File: config.mk
export PLATFORM = asap7
export DESIGN_NAME = tx_link_arbiter
export DESIGN_NICKNAME = d
export VERILOG_FILES = /design/src/rtl/tx_link_arbiter_pkg.sv /design/src/rtl/tx_link_arbiter_rr_picker.sv /design/src/rtl/tx_link_arbiter.sv
export SDC_FILE = /design/constraint.sdc
export NUM_CORES = 1
export LEC_CHECK = 0
export ABC_CLOCK_PERIOD_IN_PS = 550
export BUFFER_PORTS_ARGS = -buffer_cell BUFx2_ASAP7_75t_R
export CAP_MARGIN = 20
export CELL_PAD_IN_SITES_DETAIL_PLACEMENT = 2
export CELL_PAD_IN_SITES_GLOBAL_PLACEMENT = 2
export CORE_AREA = 1 1 29.2 21
export CORNER = TC
export CTS_BUF_LIST = BUFx2_ASAP7_75t_R BUFx4_ASAP7_75t_R BUFx8_ASAP7_75t_R
export CTS_CLUSTER_SIZE = 8
export DETAILED_ROUTE_END_ITERATION = 10
export DIE_AREA = 0 0 30.2 22
export PLACE_DENSITY = 0.9
export SLEW_MARGIN = 25
export SYNTH_ARGS = -nofsm -noshare
export SYNTH_HDL_FRONTEND = slang
export SYNTH_SLANG_ARGS = --single-unit
File: constraint.sdc
# times in ps, capacitances in fF
create_clock -name clk -period 550 [get_ports clk]
set_input_delay 0 -clock clk [delete_from_list [all_inputs] [get_ports clk]]
set_output_delay 0 -clock clk [all_outputs]
set_load 0.5 [all_outputs]
File: src/rtl/tx_link_arbiter_pkg.sv
// -----------------------------------------------------------------------------
// tx_link_arbiter_pkg
// Shared definitions for the Tx link arbiter: default parameter values, the
// arbiter FSM state encoding and a small modular-increment helper used by the
// round-robin picker.
// -----------------------------------------------------------------------------
package tx_link_arbiter_pkg;

  // Defaults shared with the rx_receiver / tx_serializer side of the link.
  localparam int N_REQ_DEF      = 4;
  localparam int ID_W_DEF       = 2;
  localparam int PAYLOAD_W_DEF  = 128;
  localparam int IFG_CYCLES_DEF = 16;
  localparam int WD_CYCLES_DEF  = 2 ** 20;

  typedef enum logic [2:0] {
    ST_IDLE      = 3'd0,
    ST_GRANT     = 3'd1,
    ST_START     = 3'd2,
    ST_WAIT_BUSY = 3'd3,
    ST_WAIT_DONE = 3'd4,
    ST_GAP       = 3'd5
  } arb_state_e;

  // (base + off) mod modulus, for base < modulus and off <= modulus.
  function automatic int wrap_add(input int base, input int off, input int modulus);
    int sum;
    sum = base + off;
    if (sum >= modulus) sum = sum - modulus;
    return sum;
  endfunction

endpackage

File: src/rtl/tx_link_arbiter_rr_picker.sv
// -----------------------------------------------------------------------------
// tx_link_arbiter_rr_picker
// Purely combinational round-robin find-first. Scans req starting at
// last_idx+1 and wrapping modulo N_REQ; last_idx itself is scanned last, so a
// requester that was just served only wins again when nobody else is pending.
//
// Ports
//   req       in   N_REQ           pending requests
//   last_idx  in   $clog2(N_REQ)   most recently granted requester
//   valid     out  1               at least one request pending
//   idx       out  $clog2(N_REQ)   winning requester (last_idx when !valid)
// -----------------------------------------------------------------------------
module tx_link_arbiter_rr_picker
  import tx_link_arbiter_pkg::*;
#(
  parameter int N_REQ = N_REQ_DEF
) (
  input  logic [N_REQ-1:0]         req,
  input  logic [$clog2(N_REQ)-1:0] last_idx,
  output logic                     valid,
  output logic [$clog2(N_REQ)-1:0] idx
);

  localparam int IDX_W = $clog2(N_REQ);

  logic [IDX_W-1:0] cand;

  // NOTE: every output of a combinational block gets a default before any
  // conditional assignment; a path that leaves one unassigned infers a latch.
  always_comb begin
    valid = 1'b0;
    idx   = last_idx;
    cand  = last_idx;
    for (int k = 1; k <= N_REQ; k++) begin
      cand = IDX_W'(wrap_add(int'(last_idx), k, N_REQ));
      if (!valid && req[cand]) begin
        valid = 1'b1;
        idx   = cand;
      end
    end
  end

endmodule

File: src/rtl/tx_link_arbiter.sv
// -----------------------------------------------------------------------------
// tx_link_arbiter
// Shares one serial Tx line between N_REQ local packet sources. A round-robin
// pick latches the winner's dest/payload plus my_id, pulses grant, then runs a
// single tx_start / tx_busy / tx_done handshake with the serializer. After each
// frame an inter-frame gap of IFG_CYCLES idle clocks lets the far-end receiver
// re-synchronise before the next grant.
//
// Optional feature: define TX_ARB_WATCHDOG_EN to add a frame watchdog. A frame
// still waiting for the serializer after WD_CYCLES clocks is abandoned (no
// re-grant), err_timeout is set sticky until reset and the arbiter enters the
// gap. Without the macro the wait states wait forever and err_timeout is 0.
//
// Ports
//   clk          in   1                system clock
//   rst_n        in   1                asynchronous active-low reset
//   my_id        in   ID_W             local node ID, latched onto tx_src_id
//   req          in   N_REQ            per-requester frame pending
//   req_dest     in   N_REQ*ID_W       packed dest IDs, slice i = requester i
//   req_payload  in   N_REQ*PAYLOAD_W  packed payloads, slice i = requester i
//   grant        out  N_REQ            one-hot 1-cycle pulse, data latched
//   tx_start     out  1                1-cycle start pulse to serializer
//   tx_dest_id   out  ID_W             latched dest
//   tx_src_id    out  ID_W             latched my_id
//   tx_payload   out  PAYLOAD_W        latched payload
//   tx_busy      in   1                serializer shifting a frame
//   tx_done      in   1                serializer 1-cycle frame-complete pulse
//   arb_busy     out  1                high in every state except IDLE
//   active_idx   out  $clog2(N_REQ)    current / last granted requester
//   err_timeout  out  1                sticky watchdog flag
// -----------------------------------------------------------------------------
module tx_link_arbiter
  import tx_link_arbiter_pkg::*;
#(
  parameter int N_REQ      = N_REQ_DEF,
  parameter int ID_W       = ID_W_DEF,
  parameter int PAYLOAD_W  = PAYLOAD_W_DEF,
  parameter int IFG_CYCLES = IFG_CYCLES_DEF,
  parameter int WD_CYCLES  = WD_CYCLES_DEF
) (
  input  logic                       clk,
  input  logic                       rst_n,
  input  logic [ID_W-1:0]            my_id,
  input  logic [N_REQ-1:0]           req,
  input  logic [N_REQ*ID_W-1:0]      req_dest,
  input  logic [N_REQ*PAYLOAD_W-1:0] req_payload,
  output logic [N_REQ-1:0]           grant,
  output logic                       tx_start,
  output logic [ID_W-1:0]            tx_dest_id,
  output logic [ID_W-1:0]            tx_src_id,
  output logic [PAYLOAD_W-1:0]       tx_payload,
  input  logic                       tx_busy,
  input  logic                       tx_done,
  output logic                       arb_busy,
  output logic [$clog2(N_REQ)-1:0]   active_idx,
  output logic                       err_timeout
);

  localparam int IDX_W = $clog2(N_REQ);
  localparam int GAP_W = (IFG_CYCLES > 1) ? $clog2(IFG_CYCLES) : 1;

  localparam logic [GAP_W-1:0] GAP_LOAD = GAP_W'(IFG_CYCLES - 1);
  localparam logic [IDX_W-1:0] IDX_LAST = IDX_W'(N_REQ - 1);
  localparam logic [N_REQ-1:0] ONE_HOT0 = {{(N_REQ - 1){1'b0}}, 1'b1};

  // ---------------------------------------------------------------------------
  // State and registered outputs
  // ---------------------------------------------------------------------------
  arb_state_e            state_q,    state_d;
  logic [N_REQ-1:0]      grant_q,    grant_d;
  logic                  tx_start_q, tx_start_d;
  logic [ID_W-1:0]       dest_q,     dest_d;
  logic [ID_W-1:0]       src_q,      src_d;
  logic [PAYLOAD_W-1:0]  payload_q,  payload_d;
  logic [IDX_W-1:0]      idx_q,      idx_d;
  logic [GAP_W-1:0]      gap_q,      gap_d;
  logic                  arb_busy_q, arb_busy_d;

`ifdef TX_ARB_WATCHDOG_EN
  localparam int WD_W = $clog2(WD_CYCLES + 1);
  localparam logic [WD_W-1:0] WD_LAST = WD_W'(WD_CYCLES - 1);

  logic [WD_W-1:0] wd_q,  wd_d;
  logic            err_q, err_d;
`else
  // The watchdog limit only matters when the watchdog is built in.
  logic unused_wd_cfg;
  assign unused_wd_cfg = (WD_CYCLES > 0);
`endif

  // ---------------------------------------------------------------------------
  // Round-robin pick and slice selection of the winner's data
  // ---------------------------------------------------------------------------
  logic                 pick_valid;
  logic [IDX_W-1:0]     pick_idx;
  logic [ID_W-1:0]      pick_dest;
  logic [PAYLOAD_W-1:0] pick_payload;

  tx_link_arbiter_rr_picker #(
    .N_REQ (N_REQ)
  ) u_rr_picker (
    .req      (req),
    .last_idx (idx_q),
    .valid    (pick_valid),
    .idx      (pick_idx)
  );

  always_comb begin
    pick_dest    = '0;
    pick_payload = '0;
    for (int i = 0; i < N_REQ; i++) begin
      if (pick_idx == IDX_W'(i)) begin
        pick_dest    = req_dest[i*ID_W +: ID_W];
        pick_payload = req_payload[i*PAYLOAD_W +: PAYLOAD_W];
      end
    end
  end

  // ---------------------------------------------------------------------------
  // Next-state logic
  // ---------------------------------------------------------------------------
  always_comb begin
    state_d    = state_q;
    grant_d    = '0;
    tx_start_d = 1'b0;
    dest_d     = dest_q;
    src_d      = src_q;
    payload_d  = payload_q;
    idx_d      = idx_q;
    gap_d      = gap_q;
`ifdef TX_ARB_WATCHDOG_EN
    wd_d       = '0;
    err_d      = err_q;
`endif

    unique case (state_q)
      ST_IDLE: begin
        // The frame's data is captured on the pick edge only; the requester
        // is free to drop or change its inputs from the grant cycle onwards.
        if (pick_valid) begin
          state_d   = ST_GRANT;
          grant_d   = ONE_HOT0 << pick_idx;
          idx_d     = pick_idx;
          dest_d    = pick_dest;
          src_d     = my_id;
          payload_d = pick_payload;
        end
      end

      ST_GRANT: begin
        state_d    = ST_START;
        tx_start_d = 1'b1;
      end

      ST_START: state_d = ST_WAIT_BUSY;

      ST_WAIT_BUSY: begin
        // A serializer that finishes before busy is ever observed still
        // completes the frame.
        if (tx_done) begin
          state_d = ST_GAP;
          gap_d   = GAP_LOAD;
        end else if (tx_busy) begin
          state_d = ST_WAIT_DONE;
        end
      end

      ST_WAIT_DONE: begin
        if (tx_done) begin
          state_d = ST_GAP;
          gap_d   = GAP_LOAD;
        end
      end

      ST_GAP: begin
        if (gap_q == '0) state_d = ST_IDLE;
        else             gap_d   = gap_q - 1'b1;
      end

      default: state_d = ST_IDLE;
    endcase

`ifdef TX_ARB_WATCHDOG_EN
    // Counter is cleared outside the wait states, so it measures the time
    // since the frame left START. A tx_done on the expiry cycle wins.
    if (state_q == ST_WAIT_BUSY || state_q == ST_WAIT_DONE) begin
      wd_d = wd_q + 1'b1;
      if (!tx_done && wd_q == WD_LAST) begin
        err_d   = 1'b1;
        state_d = ST_GAP;
        gap_d   = GAP_LOAD;
      end
    end
`endif

    arb_busy_d = (state_d != ST_IDLE);
  end

  // ---------------------------------------------------------------------------
  // Registers
  // ---------------------------------------------------------------------------
  // NOTE: sequential state uses non-blocking assignments so every flop samples
  // the pre-edge value of every other flop, independent of statement order.
  // NOTE: the wide payload flops are reset too, so a reset mid-frame leaves
  // no stale frame data visible on the serializer interface.
  always_ff @(posedge clk or negedge rst_n) begin
    if (!rst_n) begin
      state_q    <= ST_IDLE;
      grant_q    <= '0;
      tx_start_q <= 1'b0;
      dest_q     <= '0;
      src_q      <= '0;
      payload_q  <= '0;
      idx_q      <= IDX_LAST;
      gap_q      <= '0;
      arb_busy_q <= 1'b0;
`ifdef TX_ARB_WATCHDOG_EN
      wd_q       <= '0;
      err_q      <= 1'b0;
`endif
    end else begin
      state_q    <= state_d;
      grant_q    <= grant_d;
      tx_start_q <= tx_start_d;
      dest_q     <= dest_d;
      src_q      <= src_d;
      payload_q  <= payload_d;
      idx_q      <= idx_d;
      gap_q      <= gap_d;
      arb_busy_q <= arb_busy_d;
`ifdef TX_ARB_WATCHDOG_EN
      wd_q       <= wd_d;
      err_q      <= err_d;
`endif
    end
  end

  // ---------------------------------------------------------------------------
  // Outputs
  // ---------------------------------------------------------------------------
  assign grant      = grant_q;
  assign tx_start   = tx_start_q;
  assign tx_dest_id = dest_q;
  assign tx_src_id  = src_q;
  assign tx_payload = payload_q;
  assign arb_busy   = arb_busy_q;
  assign active_idx = idx_q;
`ifdef TX_ARB_WATCHDOG_EN
  assign err_timeout = err_q;
`else
  assign err_timeout = 1'b0;
`endif

endmodule

==> metrics.md, run 1 <==
| Metric | Value |
|---|---|
| Top_reg_cell synth | DFFASRHQNx1 |
| CP bufs+invs | 4 |
| Number of max-cap violations | 0 |
| Unrepaired setup endpoints after global routing | false |
| Starting Density | 0.319 |
| Pre-CTS setup slack | 142 ps |
| Ys async rst share | 1.00 |
| IO buf count | 669 |
| Final WL | 11.5 mm |
| Min Tclk post-route | 514 ps |
| Worst hold path cell count | 4 |
| Sequential area share after synthesis | 0.315 |
| YS warnings | 1 |
| Wire per inst | 4.18 um |
| Final count of hold timing violations | 0 |
| Worst slew pin tran | 292 ps |
| Critical path type | flip-flop to flip-flop |
| Yosys cell types | 31 |
| Worst setup SP type | flip-flop |
| Commonest non-fill, non-tap cell in the layout | BUFx2 |
| I/O pin count | 671 |
| R2R depth | 8 |
| Final setup margin | 35.8 ps |
| Count of clock tree sinks | 147 |
| Final setup viols | 0 |
| Worst-path cell chain | INVx2 -> OA211x2 -> OA21x2 -> BUFx10 -> BUFx24 -> OA21x2 -> OA31x2 -> BUFx2 |
| Leading cell types in the layout, fill and taps excluded | BUFx2, OA21x2, INVx1 |
| Largest net degree at the start of global routing | 135 |
| Post-Synthesis Cells | 1301 |
| FP Rows | 73 |
| 1st-iter DRT viols | 375 |
| Max frequency | 1940 MHz |
| Share of layout cells above drive strength 1 | 0.657 |
| Leak | 213 nW |
| Status | complete, no violations |
| Root Driver | BUFx8 |
| Setup TNS | 0 ps |
| Peak supply drop | 3.52 mV |
| Synth Register Bits | 147 |
| Die width | 30.2 um |
| Max-slew headroom | 0.0876 |
| Final net count | 3081 |
| Clock buffer depth | 2 |
| Vert. Die Dim | 22 um |
| Avg Synthesized Cell Area | 0.136 um2 |
| M3 wire length | 5.62 mm |
| Global-route wire length before repair | 13.8 mm |
| CP max stage delay | 108 ps |
| Worst R2R Setup Slack | 36 ps |
| Max Fanout on Critical Path | 59 |
| 1st-pass router iterations | 4 |
| Total grt overflow | 0 |
| Residual DRC | 0 |
| Area delta synth->final | 56.4% |
| Cell repeated most along the worst path | OA21x2 |
| Via Count | 22300 |
| CP top delay family | compound AO/OA/AOI/OAI gates |
| Period utilisation layout | 0.935 |
| M4 wire len | 1.79 mm |
| Slew Viols, Final | 0 |
| Worst clock skew | 7.33 ps |
| Stages on worst setup path | 8 |
| Clk slew on worst S/H paths | 21 ps |
| Final core occ | 0.498 |
| Data required time at the worst endpoint | 612 ps |
| Clock latency on the worst-skew pair | 69 ps |
| Worst min path class | primary input to flip-flop |
| Die area | 664 um2 |
| Post-DP HPWL | 5.53 mm |
| CORE AREA | 555 um2 |
| TritonCTS clock tree | built |
| Final ANT Viol Nets | 0 |
| Cell Area, Synth | 177 um2 |
| Number of diodes | 0 |
| Gp weighted congestion | 0.600 |
| Overall routing resource usage | 0.175 |
| CTS Buf Count | 17 |
| PD cells | 12400 nW/um2 |
| Wire length on M2 | 3.29 mm |
| Vias in the first global route | 20300 |
| Vias per cell | 8.13 |
| Crit-path slowest cell | DFFASRHQNx1 |
| # fillers | 3935 |
| Htree depth | 4 |
| Critical path arrival | 576 ps |
| Critical Path End Type | flip-flop |
[final cells by class]
cell class | instances | area (um2) | share of cell area
clock buffers | 17 | 2.97 | 0.0108
clock inverters | 15 | 2.36 | 0.00855
inverters | 151 | 6.63 | 0.0240
multi-input cells | 853 | 102 | 0.369
flip-flops and latches | 147 | 55.7 | 0.202
well taps | 183 | 5.34 | 0.0193
tie cells | 148 | 6.47 | 0.0234
repair buffers | 1233 | 94.7 | 0.343
[registers in the layout, indices dropped and copies added, names as in the netlist]
signal,cells
active_idx,2
grant,4
tx_dest_id,2
tx_src_id,2
tx_start,1
gap_q,4
arb_busy,1
tx_payload,128
state_q,3
[worst reg2reg max path, stage delays in order, from the launching register on]
cell and delay, ps:
DFFASRHQNx1 108, INVx2 30, OA211x2 49, OA21x2 52
BUFx10 54, BUFx24 39, OA21x2 129, OA31x2 26
BUFx2 21
[metrics by stage]
stage | area [um2] | hold slack (ps) | power (W) | instances
after floorplan | 183 | -26.7 | 0.00210 | 1447
after CTS | 267 | -27.0 | 0.00308 | 2649
after detailed placement | 229 | 31.4 | 0.00250 | 2174
after global routing | 276 | 2.66 | 0.00348 | 2747
final | 276 | 6.41 | 0.00343 | 2747
after global placement | 228 | 32.8 | 0.00246 | 2172
[metal layers]
metal,share of wire,global-route usage,vias up
M7,0,0,-
M6,0,0,0
M5,0.069,0.0607,4
M4,0.16,0.0877,634
M3,0.49,0.375,2510
M2,0.29,0.328,12100
M1,-,-,7078
[timing repair]
| item | in CTS | in global routing |
|---|---|---|
| setup buffers | 0 | 0 |
| gates resized for setup | 0 | 0 |
| endpoints found under the hold margin | 169 | 23 |
| hold buffers | 443 | 90 |
| endpoints found under the setup margin | 0 | 0 |
[report_power, final]
group	total (W)	switching [W]	leakage [nW]	internal (W)
combinational	0.00248	0.00117	180	0.00131
clock	0.000284	0.000162	5.91	0.000121
sequential	0.000663	0.0000906	27.0	0.000572
total	0.00343	0.00143	213	0.00200
[worst paths after layout]
| kind | from | end |
|---|---|---|
| max in group asynchronous | rst_n | state_q[1]$_DFF_PN0_ |
| min reg2reg | tx_src_id[0]$_DFFE_PN0P_ | tx_src_id[0]$_DFFE_PN0P_ |
| max reg2reg | active_idx[1]$_DFFE_PN1P_ | tx_payload[120]$_DFFE_PN0P_ |
| min in group asynchronous | rst_n | tx_payload[77]$_DFFE_PN0P_ |
| min | tx_busy | state_q[2]$_DFF_PN0_ |
| max | active_idx[1]$_DFFE_PN1P_ | tx_payload[120]$_DFFE_PN0P_ |
[cells by family (layout without fill, tap and decap cells)]
| group | count (synthesis) | in the layout | share of synthesized area |
|---|---|---|---|
| simple gates | 170 | 170 | 0.0855 |
| other cells | 2 | 148 | 0.000495 |
| buf+inv | 299 | 1416 | 0.106 |
| compound gates | 683 | 683 | 0.492 |
| flops | 147 | 147 | 0.315 |
[Yosys cell counts (4+ instances only)]
cell type    count  share of area
AO21x1         139          0.069
NAND2x1          5         0.0025
OA21x2         268           0.15
AND2x2           6         0.0030
OAI21x1          4         0.0026
OR3x1            5         0.0025
INVx1          149          0.037
DFFASRHQNx1    147           0.32
AO22x1         131          0.097
NOR2x1           6         0.0030
OA211x2          6         0.0040
BUFx6f          11         0.0091
BUFx2          117          0.048
AND3x1         137          0.068
BUFx3           16         0.0079
OA31x2         130           0.16
Power figures use the tool's default switching activity.
==> inputs of run 2 (changes only) <==
--- a/config.mk
+++ b/config.mk
@@ -8,14 +8,14 @@
 export ABC_CLOCK_PERIOD_IN_PS = 550
 export BUFFER_PORTS_ARGS = -buffer_cell BUFx2_ASAP7_75t_R
 export CAP_MARGIN = 20
-export CELL_PAD_IN_SITES_DETAIL_PLACEMENT = 2
-export CELL_PAD_IN_SITES_GLOBAL_PLACEMENT = 2
-export CORE_AREA = 1 1 29.2 21
+export CELL_PAD_IN_SITES_DETAIL_PLACEMENT = 1
+export CELL_PAD_IN_SITES_GLOBAL_PLACEMENT = 1
+export CORE_AREA = 1 1 26.3 18.9
 export CORNER = TC
 export CTS_BUF_LIST = BUFx2_ASAP7_75t_R BUFx4_ASAP7_75t_R BUFx8_ASAP7_75t_R
 export CTS_CLUSTER_SIZE = 8
 export DETAILED_ROUTE_END_ITERATION = 10
-export DIE_AREA = 0 0 30.2 22
+export DIE_AREA = 0 0 27.3 19.9
 export PLACE_DENSITY = 0.9
 export SLEW_MARGIN = 25
 export SYNTH_ARGS = -nofsm -noshare
==> metrics.md, run 2 (same netlist as run 1, synthesis figures left out) <==
| Metric | Value |
|---|---|
| Failing checks | slew limit |
| Residual DRC | 0 (unchanged) |
| Post-CTS Setup Inserts | 0 (unchanged) |
| Worst hold path cell count | 4 (unchanged) |
| Clk slew on worst S/H paths | 19 ps (-2 ps) |
| Worst Setup EP | tx_payload[90]$_DFFE_PN0P_ |
| Finished Cell Area | 273 um2 (-1.3%) |
| CTS Buf Count | 17 (unchanged) |
| Peak supply drop | 3.74 mV (+6.3%) |
| I/O pin count | 671 (unchanged) |
| Worst slew pin tran | 414 ps (+122 ps) |
| Data required time at the worst endpoint | 598 ps (-13 ps) |
| Worst min path class | primary input to flip-flop |
| Leading cell types in the layout, fill and taps excluded | BUFx2, OA21x2, INVx1 |
| PD cells | 12100 nW/um2 (-2.8%) |
| Vias per cell | 7.97 (-2.0%) |
| RR Startpoint | active_idx[0]$_DFFE_PN1P_ |
| R2R depth | 7 (-1) |
| IO buf count | 669 (unchanged) |
| Max-slew headroom | -0.295 (-0.383) |
| Largest register FFs | 128 (unchanged) |
| Post-DP HPWL | 5.03 mm (-9.2%) |
| Final ANT Viol Nets | 0 (unchanged) |
| Root Driver | BUFx8 |
| RR Endpoint | tx_payload[90]$_DFFE_PN0P_ |
| Overall routing resource usage | 0.190 (+0.0155) |
| Die width | 27.3 um (-9.6%) |
| Final net count | 3081 (unchanged) |
| Period utilisation layout | 0.892 (-0.0431) |
| Crit path from | active_idx[0]$_DFFE_PN1P_ |
| Clock buffer depth | 2 (unchanged) |
| Clock latency on the worst-skew pair | 68 ps (-2 ps) |
| Leak | 208 nW (-2.4%) |
| Min Tclk post-route | 490 ps (-23.7 ps) |
| Critical path type | flip-flop to flip-flop |
| Number of max-cap violations | 0 (unchanged) |
| Wire per inst | 3.58 um (-14%) |
| Global-route wire length before repair | 12.4 mm (-10%) |
| Starting Density | 0.392 (+0.0737) |
| Status | finished with violations |
| Largest net degree at the start of global routing | 135 (unchanged) |
| Final count of hold timing violations | 0 (unchanged) |
| CORE AREA | 450 um2 (-19%) |
| Vert. Die Dim | 19.9 um (-9.5%) |
| Final setup viols | 0 (unchanged) |
| Critical Path End Type | flip-flop |
| FF/Latch Area | 55.7 um2 (unchanged) |
| Final WL | 9.76 mm (-15%) |
| TritonCTS clock tree | built |
| Number of diodes | 0 (unchanged) |
| Area delta synth->final | 54.3% |
| Max Fanout on Critical Path | 131 (+120%) |
| Total grt overflow | 0 (unchanged) |
| Setup TNS | 0 ps (unchanged) |
| FP Rows | 66 (-9.6%) |
| Die area | 543 um2 (-18%) |
| # fillers | 3669 (-6.8%) |
| 1st-pass router iterations | 4 (unchanged) |
| Worst setup SP type | flip-flop |
| Post-DP Area | 227 um2 (-0.75%) |
| Hold WS | 7.34 ps (+0.931 ps) |
| Worst clock skew | 5.70 ps (-1.63 ps) |
| Via Count | 21800 (-2.6%) |
| Count of clock tree sinks | 147 (unchanged) |
| Area of the multi-input gates | 102 um2 (unchanged) |
| Htree depth | 4 (unchanged) |
| Commonest non-fill, non-tap cell in the layout | BUFx2 |
| Slew Viols, Final | 72 (+72) |
| 1st-iter DRT viols | 411 (+9.6%) |
| Share of layout cells above drive strength 1 | 0.657 (about the same) |
| Worst R2R Setup Slack | 60 ps (+24 ps) |
| Vias in the first global route | 19900 (-2.1%) |
| Max frequency | 2040 MHz (+4.8%) |
| Gp weighted congestion | 0.596 (-0.73%) |
| Unrepaired setup endpoints after global routing | false |
| Critical path arrival | 539 ps (-37 ps) |
run 2: changes by cell type in the layout (fill, tap and decap cells not counted), moves of 3 or more:
| cell | previous run | this run |
|---|---|---|
| BUFx10 | 6 | 0 |
| BUFx2 | 1201 | 1206 |
| BUFx24 | 8 | 4 |
| BUFx3 | 6 | 11 |
| BUFx6f | 9 | 12 |
| CKINVDCx6p67 | 3 | 0 |
run 2: worst max-delay path, stage by stage (launching register included):
cell and delay [ps]:
DFFASRHQNx1 95, AND2x2 39, OA21x2 26, BUFx6f 40
OA21x2 68, OA21x2 29, OA31x2 29, BUFx2 20
run 2: worst min path at each step:
stage	start	to
floorplan	rst_n	active_idx[0]$_DFFE_PN1P_
global placement	tx_done	gap_q[3]$_DFFE_PN0P_
detailed placement	tx_done	gap_q[3]$_DFFE_PN0P_
CTS	req_payload[287]	tx_payload[31]$_DFFE_PN0P_
global route	req_payload[28]	tx_payload[28]$_DFFE_PN0P_
finish	tx_busy	state_q[2]$_DFF_PN0_
run 2: layout make-up:
| type | count | share of cell area |
|---|---|---|
| timing repair buffer | 1233 | 0.339 |
| clock buffer | 19 | 0.0114 |
| tie | 148 | 0.0237 |
| sequential | 147 | 0.204 |
| tap | 166 | 0.0178 |
| inverter | 151 | 0.0243 |
| clock inverter | 12 | 0.00449 |
| multi-input combinational | 853 | 0.375 |
run 2: repair_timing:
item	CTS	global route
hold endpoints to repair	199	25
setup endpoints to repair	0	0
hold buffers	438	99
run 2: power breakdown:
part	switching [W]	leakage (nW)	internal, W	total [W]
Clock	0.000143	5.36	0.000118	0.000261
Combinational	0.00109	175	0.00128	0.00237
Sequential	0.0000792	27.0	0.000573	0.000652
Total	0.00131	208	0.00197	0.00329
run 2: routing by layer:
| metal | vias to the layer above | global-route usage | share of wire | routed length, um |
|---|---|---|---|---|
| M1 | 7077 | - | - | - |
| M2 | 11500 | 0.359 | 0.26 | 2580 |
| M3 | 2576 | 0.402 | 0.49 | 4780 |
| M4 | 627 | 0.0898 | 0.17 | 1650 |
| M5 | 5 | 0.0772 | 0.077 | 750 |
| M6 | 0 | 0 | 0.00041 | 4 |
| M7 | - | 0.00179 | 0 | 0 |
run 2: per-stage QoR:
step	power (W)	worst slack, ps	cells	util
6_report	0.00329	59.5	2729	0.605
5_1_grt	0.00334	71.9	2729	0.605
4_1_cts	0.00302	134	2626	0.585
3_5_place_dp	0.00247	165	2157	0.505
3_3_place_gp	0.00244	166	2157	0.505
2_1_floorplan	0.00210	270	1447	-
==> inputs of run 3 (changes only) <==
--- a/config.mk
+++ b/config.mk
@@ -16,6 +16,7 @@
 export CTS_CLUSTER_SIZE = 8
 export DETAILED_ROUTE_END_ITERATION = 10
 export DIE_AREA = 0 0 27.3 19.9
+export GPL_TIMING_DRIVEN = 0
 export PLACE_DENSITY = 0.9
 export SLEW_MARGIN = 25
 export SYNTH_ARGS = -nofsm -noshare
==> metrics.md, run 3 (same netlist as run 1, synthesis figures left out) <==
| Metric | Value |
|---|---|
| IO buf count | 668 (-0.15%) |
| Overall routing resource usage | 0.209 (+0.0190) |
| Count of clock tree sinks | 147 (unchanged) |
| Max frequency | 2610 MHz (+28%) |
| Final count of hold timing violations | 0 (unchanged) |
| Number of diodes | 0 (unchanged) |
| Clock buffer depth | 2 (unchanged) |
| Clock latency on the worst-skew pair | 72 ps (+4 ps) |
| Critical path arrival | 433 ps (-106 ps) |
| Max Fanout on Critical Path | 10 (-92%) |
| Clk slew on worst S/H paths | 18 ps (about the same) |
| Worst min path class | primary input to flip-flop |
| Gp weighted congestion | 0.619 (+3.8%) |
| Setup TNS | 0 ps (unchanged) |
| Largest register FFs | 128 (unchanged) |
| Switching Power | 0.00141 W (+6.9%) |
| Hold WS | 4.04 ps (-3.31 ps) |
| Gate power share | 0.734 (+0.012) |
| Vias in the first global route | 20800 (+4.9%) |
| Worst Hold Launch | req_payload[315] |
| Share of layout cells above drive strength 1 | 0.673 (+0.0166) |
| Min Tclk post-route | 383 ps (-108 ps) |
| Leak | 218 nW (+5.0%) |
| Status | complete, no violations |
| Post-DP HPWL | 5.85 mm (+16%) |
| FP Rows | 66 (unchanged) |
| Unrepaired setup endpoints after global routing | false |
| 1st-iter DRT viols | 417 (+1.5%) |
| Worst clock skew | 9.57 ps (+3.87 ps) |
| Final setup viols | 0 (unchanged) |
| Final net count | 3217 (+4.4%) |
| RR Startpoint | active_idx[0]$_DFFE_PN1P_ |
| Htree depth | 4 (unchanged) |
| CORE AREA | 450 um2 (unchanged) |
| Number of max-cap violations | 0 (unchanged) |
| CTS Buf Count | 17 (unchanged) |
| Clk pwr share | 0.078 (about the same) |
| Die area | 543 um2 (unchanged) |
| 1st-pass router iterations | 4 (unchanged) |
| PD cells | 12200 nW/um2 (+1.3%) |
| Starting Density | 0.392 (unchanged) |
| Vert. Die Dim | 19.9 um (unchanged) |
| Internal power | 0.00204 W (+3.6%) |
| Worst slew pin tran | 116 ps (-298 ps) |
| Wire per inst | 3.79 um (+6.0%) |
| Root Driver | BUFx8 |
| Switching share of power | 0.408 (+0.00766) |
| Post-CTS Setup Inserts | 0 (unchanged) |
| Via Count | 23400 (+7.7%) |
| Seq pwr share | 0.188 (-0.010) |
| Die width | 27.3 um (unchanged) |
| Critical Path End Type | flip-flop |
| Critical path type | flip-flop to flip-flop |
| Period utilisation layout | 0.696 (-0.196) |
| Cts-stage hold buffer count | 465 (+6.2%) |
| Slew Viols, Final | 0 (-100%) |
| Peak supply drop | 3.30 mV (-12%) |
| Worst R2R Setup Slack | 167 ps (+108 ps) |
| Max-slew headroom | 0.636 (+0.931) |
| Commonest non-fill, non-tap cell in the layout | BUFx2 |
| Final ANT Viol Nets | 0 (unchanged) |
| Vias per cell | 8.18 (+2.6%) |
| Worst setup SP type | flip-flop |
| TritonCTS clock tree | built |
| Leading cell types in the layout, fill and taps excluded | BUFx2, OA21x2, INVx1 |
| Residual DRC | 0 (unchanged) |
| CTS resizes | 0 |
| I/O pin count | 671 (unchanged) |
| Data required time at the worst endpoint | 600 ps (+2 ps) |
| # fillers | 3734 (+1.8%) |
| Final WL | 10.9 mm (+11%) |
| Area delta synth->final | 59.8% |
| Largest net degree at the start of global routing | 59 (-56%) |
| Total grt overflow | 0 (unchanged) |
| Global-route wire length before repair | 13.5 mm (+8.4%) |
| Crit path from | active_idx[0]$_DFFE_PN1P_ |
==> run 3: cell types whose count changed in the layout (fill, tap and decap cells not counted), sizes merged <==
| cell | before | now |
|---|---|---|
| BUF | 1252 | 1391 |
| INV | 162 | 160 |
| CKINVDC | 1 | 0 |
==> run 3: power groups by stage <==
stage	registers, W	logic (W)	clock network [W]
after floorplan	0.000627	0.00147	0
final	0.000647	0.00253	0.000270
after detailed placement	0.000636	0.00195	0
after global routing	0.000650	0.00256	0.000275
after global placement	0.000633	0.00192	0
after CTS	0.000628	0.00228	0.000258
==> run 3: layout make-up <==
cell class                 instances  area (um2)  area share
sequential                       147        55.7       0.197
timing repair buffer            1221        90.1       0.319
multi-input combinational        853         102       0.362
clock buffer                      22        3.65      0.0129
inverter                         151        6.63      0.0235
tie                              148        6.47      0.0229
clock inverter                     9       0.671     0.00238
buffer                           148        12.1      0.0430
tap                              166        4.84      0.0171
==> run 3: through the flow <==
step                utilization  std cells  instance area, um2  total power (W)  setup WS, ps
floorplan                     -       1447                 183          0.00210           270
global placement          0.525       2281                 237          0.00255           135
detailed placement        0.527       2283                 238          0.00259           218
CTS                       0.612       2779                 276          0.00317           187
global route              0.627       2865                 282          0.00349           157
finish                    0.627       2865                 282          0.00345           167
==> run 3: path summary, 6_finish.rpt <==
check,endpoint,cells after the start
setup / recovery,tx_payload[104]$_DFFE_PN0P_,10
hold / removal,tx_payload[59]$_DFFE_PN0P_,5
setup reg to reg,tx_payload[104]$_DFFE_PN0P_,10
hold reg to reg,tx_src_id[0]$_DFFE_PN0P_,2
max in group asynchronous,tx_payload[93]$_DFFE_PN0P_,8
min in group asynchronous,tx_payload[3]$_DFFE_PN0P_,6
==> run 3: worst max-delay path, stage by stage, from the launching register on <==
cell and delay, ps:
DFFASRHQNx1 61, BUFx6f 27, NAND2x2 21, AND4x1 33
AO21x1 25, BUFx3 40, BUFx2 42, AO22x1 34
BUFx2 22, OA31x2 29, BUFx2 21
==> run 3: layer usage <==
layer / vias to the layer above / track usage / wire (um)
M1: 7349 / - / -
M2: 12200 / 0.390 / 2840
M3: 3013 / 0.437 / 5230
M4: 789 / 0.0973 / 1770
M5: 24 / 0.100 / 984
M6: 6 / 0 / 15
M7: - / 0 / 13
